The PDK used here is IHP SG13G2 with a modified .lib file: the timing, capacitance and power values were changed, while the .lef, .gds and wire RC files are unchanged. All results below are for the modified .lib, and differ from what the original PDK gives.

`config.mk`:
```
export PLATFORM = ihp-sg13g2
export DESIGN_NAME = lif_neuron_array
export DESIGN_NICKNAME = d
export VERILOG_FILES = /design/src/rtl/lif_neuron_array.sv
export SDC_FILE = /design/constraint.sdc
export NUM_CORES = 1
export LEC_CHECK = 0
export ABC_AREA = 1
export CORE_AREA = 17 17 107 110
export DETAILED_ROUTE_END_ITERATION = 7
export DIE_AREA = 0 0 124 127
export DONT_BUFFER_PORTS = 1
export GPL_TIMING_DRIVEN = 0
export LIB_FILES = /design/modified/sg13g2_stdcell_typ_1p20V_25C.lib
export PLACE_DENSITY_LB_ADDON = 0.25
export RECOVER_POWER = 25
export SLEW_MARGIN = 20
export SYNTH_ARGS = -nofsm -noshare
export SYNTH_HDL_FRONTEND = slang
export SYNTH_SLANG_ARGS = --single-unit
```
`constraint.sdc`:
```
create_clock -name clk -period 8.1 [get_ports clk]
set_input_delay 0.405 -clock clk [delete_from_list [all_inputs] [get_ports clk]]
set_output_delay 0.405 -clock clk [all_outputs]
set_load 0.05 [all_outputs]
```
`src/rtl/lif_neuron_array.sv`:
```
// lif_neuron_array: time-multiplexed array of leaky integrate-and-fire neurons sharing one datapath
//   clk, reset            clock and synchronous active-high reset
//   cfg_threshold         spike threshold, sampled on each accepted beat
//   cfg_leak_shift        leak = potential >> cfg_leak_shift, sampled on each accepted beat
//   in_valid/in_ready     input handshake; in_current feeds the neuron at the round-robin pointer
//   out_valid/out_ready   result handshake from the single output register stage
//   out_id                index of the neuron that was updated
//   out_spike             the neuron fired on this update
//   out_state             computed potential, before the post-spike reset
//   out_last              the update was for neuron N_NEURONS-1 (end of sweep)
//   Optional macro LIF_REFRACTORY_EN adds per-neuron refractory counters.
module lif_neuron_array #(
  parameter int N_NEURONS = 4,
  parameter int STATE_W = 8,
  parameter int IN_W = 6,
  parameter int REFRAC_TICKS = 2
) (
  input  logic                         clk,
  input  logic                         reset,
  input  logic [STATE_W-1:0]           cfg_threshold,
  input  logic [2:0]                   cfg_leak_shift,
  input  logic                         in_valid,
  output logic                         in_ready,
  input  logic [IN_W-1:0]              in_current,
  output logic                         out_valid,
  input  logic                         out_ready,
  output logic [$clog2(N_NEURONS)-1:0] out_id,
  output logic                         out_spike,
  output logic [STATE_W-1:0]           out_state,
  output logic                         out_last
);
  localparam int NID_W = $clog2(N_NEURONS);
  localparam logic [NID_W-1:0] LAST_ID = NID_W'(N_NEURONS - 1);
  logic [STATE_W-1:0] pot [N_NEURONS];
  logic [NID_W-1:0] ptr;
  logic accept, refr, spike;
  logic [STATE_W-1:0] leak, sat, sum;
  logic [STATE_W:0] raw;
  assign in_ready = !out_valid | out_ready;
  assign accept = in_valid & in_ready;
  assign leak = 32'(cfg_leak_shift) >= STATE_W ? '0 : pot[ptr] >> cfg_leak_shift;
  // One extra bit catches the carry so the sum saturates instead of wrapping.
  assign raw = (STATE_W+1)'(in_current) + (STATE_W+1)'(leak);
  assign sat = raw[STATE_W] ? '1 : raw[STATE_W-1:0];
  assign sum = refr ? '0 : sat;
  assign spike = !refr && sat >= cfg_threshold;
`ifdef LIF_REFRACTORY_EN
  // Width is kept at least 1 so REFRAC_TICKS=0 still elaborates; the counters then never leave 0.
  localparam int RW = REFRAC_TICKS > 0 ? $clog2(REFRAC_TICKS + 1) : 1;
  logic [RW-1:0] rc [N_NEURONS];
  assign refr = rc[ptr] != '0;
  always_ff @(posedge clk)
    if (reset)
      for (int i = 0; i < N_NEURONS; i++) rc[i] <= '0;
    else if (accept)
      rc[ptr] <= refr ? rc[ptr] - 1'b1 : spike ? RW'(REFRAC_TICKS) : '0;
`else
  assign refr = 1'b0;
`endif
  always_ff @(posedge clk)
    if (reset) begin
      for (int i = 0; i < N_NEURONS; i++) pot[i] <= '0;
      ptr <= '0;
      out_valid <= 1'b0;
      out_id <= '0;
      out_spike <= 1'b0;
      out_state <= '0;
      out_last <= 1'b0;
    end else if (accept) begin
      pot[ptr] <= spike ? '0 : sum;
      ptr <= ptr == LAST_ID ? '0 : ptr + 1'b1;
      out_valid <= 1'b1;
      out_id <= ptr;
      out_spike <= spike;
      out_state <= sum;
      out_last <= ptr == LAST_ID;
    end else if (out_ready)
      out_valid <= 1'b0;
endmodule

```
`ihp-sg13g2_excerpts/config.mk`:
```
# Some lines of ihp-sg13g2/config.mk
# A value set with ?= is a default, which the design's own settings replace.
export DONT_USE_CELLS += \
sg13g2_lgcp_1 \
sg13g2_sighold \
sg13g2_slgcp_1 \
sg13g2_dfrbp_2
export IO_PLACER_V ?= Metal2
export IO_PLACER_H ?= Metal3
export MIN_ROUTING_LAYER    ?= Metal2
export MAX_ROUTING_LAYER    ?= Metal5
```
`ihp-sg13g2_excerpts/tech.lef`:
```
# Some lines of ihp-sg13g2/lef/sg13g2_tech.lef
LAYER Metal2
  TYPE ROUTING ;
  DIRECTION VERTICAL ;
  PITCH 0.48 ;
  WIDTH 0.20 ;
END Metal2
LAYER Metal3
  TYPE ROUTING ;
  DIRECTION HORIZONTAL ;
  PITCH 0.42 ;
  WIDTH 0.20 ;
END Metal3
LAYER Metal4
  TYPE ROUTING ;
  DIRECTION VERTICAL ;
  PITCH 0.48 ;
  WIDTH 0.20 ;
END Metal4
LAYER Metal5
  TYPE ROUTING ;
  DIRECTION HORIZONTAL ;
  PITCH 0.42 ;
  WIDTH 0.20 ;
END Metal5
# Some lines of ihp-sg13g2/lef/sg13g2_stdcell.lef
SITE CoreSite
  CLASS CORE ;
  SIZE 0.48 BY 3.78 ;
END CoreSite
```
`ihp-sg13g2_excerpts/setRC.tcl`:
```
# Some lines of ihp-sg13g2/setRC.tcl
# kohm/um and pF/um, for estimates until the routed wires are extracted.
set_layer_rc -layer Metal2 -resistance 2.53519E-03 -capacitance 1.69121E-04
set_layer_rc -layer Metal3 -resistance 1.54329E-03 -capacitance 1.82832E-04
set_layer_rc -layer Metal4 -resistance 6.31424E-04 -capacitance 1.66454E-04
set_layer_rc -layer Metal5 -resistance 6.84051E-04 -capacitance 8.57431E-05
set_wire_rc -signal -resistance 2.07259E-03 -capacitance 1.73072E-04
set_wire_rc -clock -resistance 2.48603E-03 -capacitance 1.44812E-04
```
`ihp-sg13g2_excerpts/modified/cells.lib`:
```
/* Modified .lib (not the original IHP SG13G2 values) */
/* An excerpt, not the whole library; the values are the modified ones that the flow read. Cells:
   for some kinds of gate, the type with the most total area after synthesis. It also covers part of
   the worst setup path after synthesis. Delay tables are given for some arcs of that path, cut to
   the rows and columns near its slews and loads. Where several tables fit an arc's edges, the
   slowest sets its delay; tables that set no delay on this path are left out. Further tables are
   examples, with their first few index points only. Everything else is left out. */
/* /design/modified/sg13g2_stdcell_typ_1p20V_25C.lib (modified) */
library (sg13g2_stdcell_typ_1p20V_25C) {
  delay_model : table_lookup;
  capacitive_load_unit (1,pf);
  leakage_power_unit : "1pW";
  time_unit : "1ns";
  voltage_unit : "1V";
  nom_voltage : 1.2;
  power_lut_template (POWER_7x7ds1) {
    variable_1 : input_transition_time;
    variable_2 : total_output_net_capacitance;
  }
  lu_table_template (TIMING_DELAY_7x7ds1) {
    variable_1 : input_net_transition;
    variable_2 : total_output_net_capacitance;
  }
  power_lut_template (passive_POWER_7x1ds1) {
    variable_1 : input_transition_time;
  }
  cell (sg13g2_a21oi_1) {
    area : 9.072;
    cell_leakage_power : 73.2653;
    pin (Y) {
      direction : "output";
      function : "!((A1*A2)+B1)";
      timing () {
        related_pin : "B1";
        timing_sense : negative_unate;
        timing_type : combinational;
        when : "(A1 * !A2)";
        cell_fall (TIMING_DELAY_7x7ds1) {
          index_1 ("0.0186, 0.0966, 0.174, 0.3294");
          index_2 ("0.001, 0.0234");
          values ( \
            "0.029162, 0.0974026", \
            "0.0577035, 0.157885", \
            "0.0728915, 0.203075", \
            "0.0924383, 0.27085" \
          );
        }
      }
    }
    pin (A1) {
      direction : "input";
      capacitance : 0.0036167;
    }
    pin (A2) {
      direction : "input";
      capacitance : 0.00365939;
    }
    pin (B1) {
      direction : "input";
      capacitance : 0.00345395;
    }
  }
  cell (sg13g2_and2_1) {
    area : 9.072;
    cell_leakage_power : 71.5572;
    pin (X) {
      direction : "output";
      function : "(A*B)";
      timing () {
        related_pin : "A";
        timing_sense : positive_unate;
        timing_type : combinational;
        cell_rise (TIMING_DELAY_7x7ds1) {
          index_1 ("0.0186, 0.0966");
          index_2 ("0.001, 0.0234");
          values ( \
            "0.0669605, 0.136433", \
            "0.0994721, 0.169927" \
          );
        }
      }
    }
    pin (A) {
      direction : "input";
      capacitance : 0.00203405;
    }
    pin (B) {
      direction : "input";
      capacitance : 0.0020289;
    }
  }
  cell (sg13g2_buf_1) {
    area : 7.2576;
    cell_leakage_power : 84.9441;
    pin (X) {
      direction : "output";
      function : "A";
    }
    pin (A) {
      direction : "input";
      capacitance : 0.00244446;
    }
  }
  cell (sg13g2_buf_8) {
    area : 23.5872;
    pin (X) {
      direction : "output";
      function : "A";
      timing () {
        related_pin : "A";
        timing_sense : positive_unate;
        timing_type : combinational;
        cell_rise (TIMING_DELAY_7x7ds1) {
          index_1 ("0.174, 0.3294");
          index_2 ("0.001, 0.1872");
          values ( \
            "0.21408, 0.351603", \
            "0.278458, 0.424059" \
          );
        }
      }
    }
    pin (A) {
      direction : "input";
      capacitance : 0.00925104;
    }
  }
  cell (sg13g2_dfrbpq_1) {
    area : 48.9888;
    cell_leakage_power : 270.573;
    pin (Q) {
      direction : "output";
      function : "IQ";
      timing () {
        related_pin : "CLK";
        timing_sense : non_unate;
        timing_type : rising_edge;
        cell_rise (TIMING_DELAY_7x7ds1) {
          index_1 ("0.0186, 0.0966, 0.174");
          index_2 ("0.039, 0.0648");
          values ( \
            "0.301954, 0.383886", \
            "0.345573, 0.427096", \
            "0.374685, 0.456196" \
          );
        }
      }
    }
    pin (CLK) {
      direction : "input";
      capacitance : 0.00274198;
      internal_power () {
        rise_power (passive_POWER_7x1ds1) {
          index_1 ("0.0186, 0.0966, 0.174");
          values ( \
            "0.0128143, 0.0123662, 0.0123968" \
          );
        }
      }
    }
    pin (D) {
      direction : "input";
      capacitance : 0.00140542;
    }
    pin (RESET_B) {
      direction : "input";
      capacitance : 0.00503579;
    }
    ff (IQ,IQN) {
      clear : "RESET_B'";
      clocked_on : "CLK";
      next_state : "D";
    }
  }
  cell (sg13g2_inv_1) {
    area : 5.4432;
    cell_leakage_power : 32.1316;
    pin (Y) {
      direction : "output";
      function : "!(A)";
    }
    pin (A) {
      direction : "input";
      capacitance : 0.00237998;
    }
  }
  cell (sg13g2_inv_2) {
    area : 7.2576;
    pin (Y) {
      direction : "output";
      function : "!(A)";
      timing () {
        related_pin : "A";
        timing_sense : negative_unate;
        timing_type : combinational;
        cell_fall (TIMING_DELAY_7x7ds1) {
          index_1 ("0.0186, 0.0966, 0.174, 0.3294");
          index_2 ("0.001, 0.0468, 0.078");
          values ( \
            "0.024916, 0.1032, 0.152865", \
            "0.0492741, 0.168839, 0.223258", \
            "0.0618656, 0.217714, 0.281681", \
            "0.0776632, 0.290701, 0.372979" \
          );
        }
      }
    }
    pin (A) {
      direction : "input";
      capacitance : 0.00471015;
    }
  }
  cell (sg13g2_nand3_1) {
    area : 9.072;
    cell_leakage_power : 67.1323;
    pin (Y) {
      direction : "output";
      function : "!(A*B*C)";
      timing () {
        related_pin : "A";
        timing_sense : negative_unate;
        timing_type : combinational;
        cell_fall (TIMING_DELAY_7x7ds1) {
          index_1 ("0.0186, 0.0966");
          index_2 ("0.001, 0.0234");
          values ( \
            "0.0755589, 0.310018", \
            "0.119403, 0.373379" \
          );
        }
      }
    }
    pin (A) {
      direction : "input";
      capacitance : 0.0025342;
    }
    pin (B) {
      direction : "input";
      capacitance : 0.00264835;
    }
    pin (C) {
      direction : "input";
      capacitance : 0.00262167;
    }
  }
  cell (sg13g2_nor2_1) {
    area : 7.2576;
    cell_leakage_power : 40.6325;
    pin (Y) {
      direction : "output";
      function : "!(A+B)";
      timing () {
        related_pin : "A";
        timing_sense : negative_unate;
        timing_type : combinational;
        cell_fall (TIMING_DELAY_7x7ds1) {
          index_1 ("0.0186, 0.0966");
          index_2 ("0.001, 0.0234");
          values ( \
            "0.0324396, 0.0988908", \
            "0.0663533, 0.158989" \
          );
        }
      }
      internal_power () {
        related_pin : "B";
        rise_power (POWER_7x7ds1) {
          index_1 ("0.0186, 0.0966, 0.174");
          index_2 ("0.001, 0.0234");
          values ( \
            "0.00352113, 0.00417972", \
            "0.00338963, 0.00378045", \
            "0.00363253, 0.00374558" \
          );
        }
      }
    }
    pin (A) {
      direction : "input";
      capacitance : 0.00255417;
    }
    pin (B) {
      direction : "input";
      capacitance : 0.00245201;
    }
  }
  cell (sg13g2_o21ai_1) {
    area : 9.072;
    cell_leakage_power : 50.656;
    pin (Y) {
      direction : "output";
      function : "!((A1+A2)*B1)";
      timing () {
        related_pin : "A2";
        timing_sense : negative_unate;
        timing_type : combinational;
        cell_rise (TIMING_DELAY_7x7ds1) {
          index_1 ("0.0186, 0.0966, 0.174, 0.3294, 0.6408");
          index_2 ("0.001, 0.0234");
          values ( \
            "0.0637473, 0.235837", \
            "0.0958082, 0.274671", \
            "0.118311, 0.312607", \
            "0.150775, 0.383126", \
            "0.19869, 0.495718" \
          );
        }
      }
      internal_power () {
        related_pin : "B1";
        rise_power (POWER_7x7ds1) {
          index_1 ("0.0186, 0.0966");
          index_2 ("0.001, 0.0234, 0.039");
          values ( \
            "0.00182971, 0.00238457, 0.00237633", \
            "0.00166401, 0.00212956, 0.00217166" \
          );
        }
      }
    }
    pin (A1) {
      direction : "input";
      capacitance : 0.00266352;
    }
    pin (A2) {
      direction : "input";
      capacitance : 0.00263907;
    }
    pin (B1) {
      direction : "input";
      capacitance : 0.00253561;
    }
  }
  cell (sg13g2_tiehi) {
    area : 7.2576;
    cell_leakage_power : 38.3236;
    pin (L_HI) {
      direction : "output";
      function : "1";
    }
  }
  cell (sg13g2_xnor2_1) {
    area : 14.5152;
    cell_leakage_power : 116.86;
    pin (Y) {
      direction : "output";
      function : "!(A^B)";
      timing () {
        related_pin : "B";
        timing_sense : positive_unate;
        timing_type : combinational;
        when : "A";
        cell_fall (TIMING_DELAY_7x7ds1) {
          index_1 ("0.0186, 0.0966");
          index_2 ("0.001, 0.0234, 0.039");
          values ( \
            "0.133808, 0.303533, 0.42187", \
            "0.193362, 0.367575, 0.486321" \
          );
        }
      }
    }
    pin (A) {
      direction : "input";
      capacitance : 0.00646506;
    }
    pin (B) {
      direction : "input";
      capacitance : 0.00585156;
    }
  }
}
```
# results with the modified .lib
# Use of the excerpt's cells after synthesis
# synth_cells_by_type
lib_cell	n	area_um2
dfrbpq_1	49	2400.5
o21ai_1	71	644.1
nor2_1	65	471.7
inv_1	61	332.0
a21oi_1	16	145.2
and2_1	10	90.7
nand3_1	10	90.7
xnor2_1	6	87.1
buf_1	7	50.8
buf_8	1	23.6
inv_2	2	14.5
tiehi	1	7.3
types not in the excerpt (16)	95	986.9
total	394	5345.1

# Slew, load and delay along the worst setup path after synthesis
# No wires, ideal clock.
# synth_path_start
kind	register -> register
launch_clk_at_ns	0.0000
# synth_arcs
lib_cell	pins	edge_in_out	input_transition_ns	fanout	output_load_pF	cell_delay_ns	out_arrival_ns
dfrbpq_1	CLK->Q	rise->rise	0.0000	8	0.0444	0.3088	0.3088
buf_8	A->X	rise->rise	0.2136	10	0.0263	0.2495	0.5583
nor2_1	A->Y	rise->fall	0.0644	1	0.0026	0.0581	0.6164
nor2_1	A->Y	fall->rise	0.0363	2	0.0073	0.1094	0.7258
nor3_1	C->Y	rise->fall	0.1059	2	0.0047	0.0792	0.8050
nor3_1	C->Y	fall->rise	0.0610	1	0.0035	0.1181	0.9231
a21oi_1	B1->Y	rise->fall	0.1160	1	0.0024	0.0682	0.9913
nor2_1	B->Y	fall->rise	0.0568	1	0.0048	0.0907	1.0820
nor2_2	B->Y	rise->fall	0.0840	2	0.0082	0.0646	1.1466
xnor2_1	B->Y	fall->fall	0.0470	2	0.0086	0.2140	1.3606
nor2b_2	B_N->Y	fall->fall	0.1322	1	0.0046	0.1587	1.5193
nor2b_2	A->Y	fall->rise	0.0393	2	0.0084	0.0758	1.5952
[... 2 more ...]	-	-	-	-	-	-	-
nor2b_2	A->Y	rise->fall	0.0846	1	0.0046	0.0550	1.7976
nor2b_2	A->Y	fall->rise	0.0390	4	0.0119	0.0895	1.8870
nor3_2	C->Y	rise->fall	0.0897	9	0.0258	0.1066	1.9936
nor2_1	B->Y	fall->rise	0.0908	3	0.0121	0.1649	2.1585
inv_2	A->Y	rise->fall	0.1614	2	0.0063	0.0772	2.2357
a22oi_1	A1->Y	fall->rise	0.0553	1	0.0023	0.0982	2.3339
nor2b_2	B_N->Y	rise->rise	0.0786	2	0.0053	0.1555	2.4894
nor2b_1	A->Y	rise->fall	0.0562	1	0.0025	0.0469	2.5363
o21ai_1	A2->Y	fall->rise	0.0315	1	0.0042	0.0936	2.6298
buf_4	A->X	rise->rise	0.0870	8	0.0215	0.2252	2.8551
nand3_1	A->Y	rise->fall	0.0744	4	0.0100	0.2064	3.0615
o21ai_1	A2->Y	fall->rise	0.1922	1	0.0014	0.1256	3.1871
# synth_path_end
arrival_ns	3.1871
t_required_ns	7.9434
path_slack_ns	4.7564

# results with the modified .lib
==> qor.yml <==
sta:
  drv_fanout: 0
  drv_slew: 0
  worst_pin_slew_ns: 0.631
  fin_setup_tns_ns: 0
  clock.fmax_ghz: 0.201
  finalHoldViolations: 0
  fin_crit_ns: 4.98
  skew_ns: 0.0139
  fin_crit_sh_pct: 61.5
  rsz0062_at_grt: "false"
  maxSlewHeadroom_pct: 74.8
  whs_ns: 0.203
  setup_violations: 0
worst_setup_path:
  cp_max_fo: 8
  cp_slowest_cell: "dfrbpq_1"
  cpLargestDelayFamily: "simple AND/OR/NAND/NOR gates"
  worstSetupPathType: "flop to flop"
  start_kind: "flop"
  critPathMaxStageDelay_ns: 0.41
  crit_buf_inv: 5
  crit_top_cell: "nor2b_2"
  crit_path_end_kind: "flop"
  cp.required_ns: 8.41
  cp.arrival_ns: 5.29
floorplanning:
  tap_cells: 0
  row_count: 24
  dieArea_um2: 15700
  initial_utilization_pct: 66.0
  die_x_um: 124
  ios: 35
  fp.dieH_um: 127
  core_um2: 8100
synth:
  yosys.area_share.simple_pct: 27.4
  avgSynthCellArea_um2: 13.6
  muxShareOfSynthArea_pct: 0
  synthTopCellsByArea: "dfrbpq_1 (45%), o21ai_1 (12%), nor2_1 (8.8%), inv_1 (6.2%), nor2b_1 (5.3%)"
  synth_common_cells: "o21ai_1 (71), nor2_1 (65), inv_1 (61)"
  ys_seq_area_share_pct: 44.9
  synth-xor-area-share_pct: 2.44
  synth_cells: 394
  yosysTopAreaCell: "dfrbpq_1"
  synth.most_common_cell: "o21ai_1"
  ys_seq_elements: 49
  ys_types: 28
  synth_warnings: 1
  synth_comb_area_leader: "simple AND/OR/NAND/NOR gates"
  synth_compound_area_share_pct: 15.6
  synthFlopType: "dfrbpq_1"
  synth_top_area_share_pct: 44.9
  synth_area_um2: 5350
power:
  powerDensity_nw_per_um2: 104
  leakage_nw: 96.4
  vdd_drop_max_mv: 0.893
global_routing:
  first_global_vias: 2628
  grt_start_max_net_pins: 10
  grt_usage_pct: 9.18
  gr-total-overflow: 0
  grt_pass1_wl_um: 16100
  antenna_found_initial: 0
outcome:
  status: "finished, final reports clean"
clocking:
  clkLatencyLatePin_ns: 0.47
  cts_tree: "done"
  cts_resized: 0
  cts_max_path_buffers: 2
  cts-root-buf: "buf_4"
  h-tree-depth: 3
  path_clk_slew_ns: 0.09
  clock-sinks: 49
  cts_hold_buf: 0
  cts_buffers: 9
  postCtsSetupBuffers: 0
place:
  dpl.hpwl_um: 7900
  gp_congestion: 0.480
  port_buffers: 0
drt:
  wire_per_inst_um: 21.2
  vias: 2614
  firstDrtPassIters: 4
  vias_per_cell: 5.55
  final_antenna_net_count: 0
  drt_wl_total_um: 9970
  drc_errors: 0
  drtIter0Drc: 190
finish:
  drive_gt1_share_pct: 8.28
  area_delta_synth_final_pct: 11.9
  n_antenna_cell: 0
  fin_nets: 487
worst_hold_path:
  hp-class: "input pin to flop"
flow_run:
  drv_cap: 0
[cells by family after synthesis]
kind of cell / Yosys count
simple gates: 169
compound gates: 91
buf+inv: 75
flops: 49
xor+xnor: 9
other cells: 1
[flip-flops by register name, summed over array words and instances, names as in the netlist, named ones only]
signal / count
out_id: 2
out_last: 1
out_spike: 1
out_state: 8
out_valid: 1
pot: 32
ptr: 2
[worst register-to-register path, stage delays in order, from the launching register on]
cell	delay, ns
dfrbpq_1	0.41
buf_8	0.28
buf_1	0.36
nor2_1	0.14
nor2_1	0.15
nor3_1	0.10
nor3_1	0.19
a21oi_1	0.08
nor2_1	0.11
nor2_2	0.08
xnor2_1	0.23
nor2b_2	0.16
nor2b_2	0.08
nor2b_1	0.07
nor2b_2	0.09
nor2b_2	0.06
nor2b_2	0.11
nor3_2	0.08
buf_1	0.26
nor2_1	0.28
inv_1	0.15
a22oi_1	0.13
nor2b_2	0.18
nor2b_1	0.05
o21ai_1	0.13
buf_4	0.28
nand3_1	0.41
o21ai_1	0.20
[stage by stage]
stage	total power (W)	cell area (um2)	cells	setup slack (ns)	util (%)
2_1_floorplan	0.000484	5690	442	4.76	-
3_3_place_gp	0.000499	5690	442	3.95	70.3
3_5_place_dp	0.000503	5790	455	3.21	71.5
4_1_cts	0.000622	5980	471	3.17	73.9
5_1_grt	0.000642	5980	471	2.68	73.9
6_report	0.000621	5980	471	3.12	73.9
[power by group]
part / total (W) / switching, W / internal, W
logic: 0.0000907 / 0.0000470 / 0.0000436
clock network: 0.000126 / 0.0000546 / 0.0000716
registers: 0.000404 / 0.0000133 / 0.000391
[routing by layer]
layer,GRT usage (%),up-vias,wire length [um]
Metal1,-,1401,-
Metal2,25.0,1139,5350
Metal3,13.4,74,4150
Metal4,0,0,477
Metal5,0,-,0
[cell type report]
| type | count | area, um2 |
|---|---|---|
| fillers | 386 | 2120 |
| repair buffers | 13 | 94.3 |
| flip-flops and latches | 49 | 2400 |
| tie cells | 49 | 356 |
| inverters | 64 | 365 |
| multi-input cells | 269 | 2430 |
| clock buffers | 16 | 194 |
| plain buffers | 11 | 143 |
[final timing paths]
check / start / depth (start not counted) / endpoint / slack (ns)
worst max register to register: flop / 27 / pot[2][3]$_SDFFCE_PN0P_ / 3.12
worst min-delay path: cfg_threshold[7] / 4 / pot[3][7]$_DFFE_PP_ / 0.20
worst max-delay path: flop / 27 / pot[2][3]$_SDFFCE_PN0P_ / 3.12
worst min register to register: pot[3][6]$_DFFE_PP_ / 3 / pot[3][6]$_DFFE_PP_ / 0.42
[cells in the final DEF (no fill, tap or decap), types with 6 or more instances in the layout]
cell and n:
a21oi_1 16, and2_1 10, buf_1 20, buf_2 8, buf_4 10, dfrbpq_1 49, inv_1 61, nand2_1 9
nand3_1 10, nor2_1 65, nor2_2 6, nor2b_1 31, nor2b_2 6, nor3_1 25, o21ai_1 71, tiehi 49
xnor2_1 6
No activity file was read; power rests on OpenSTA's default activity.
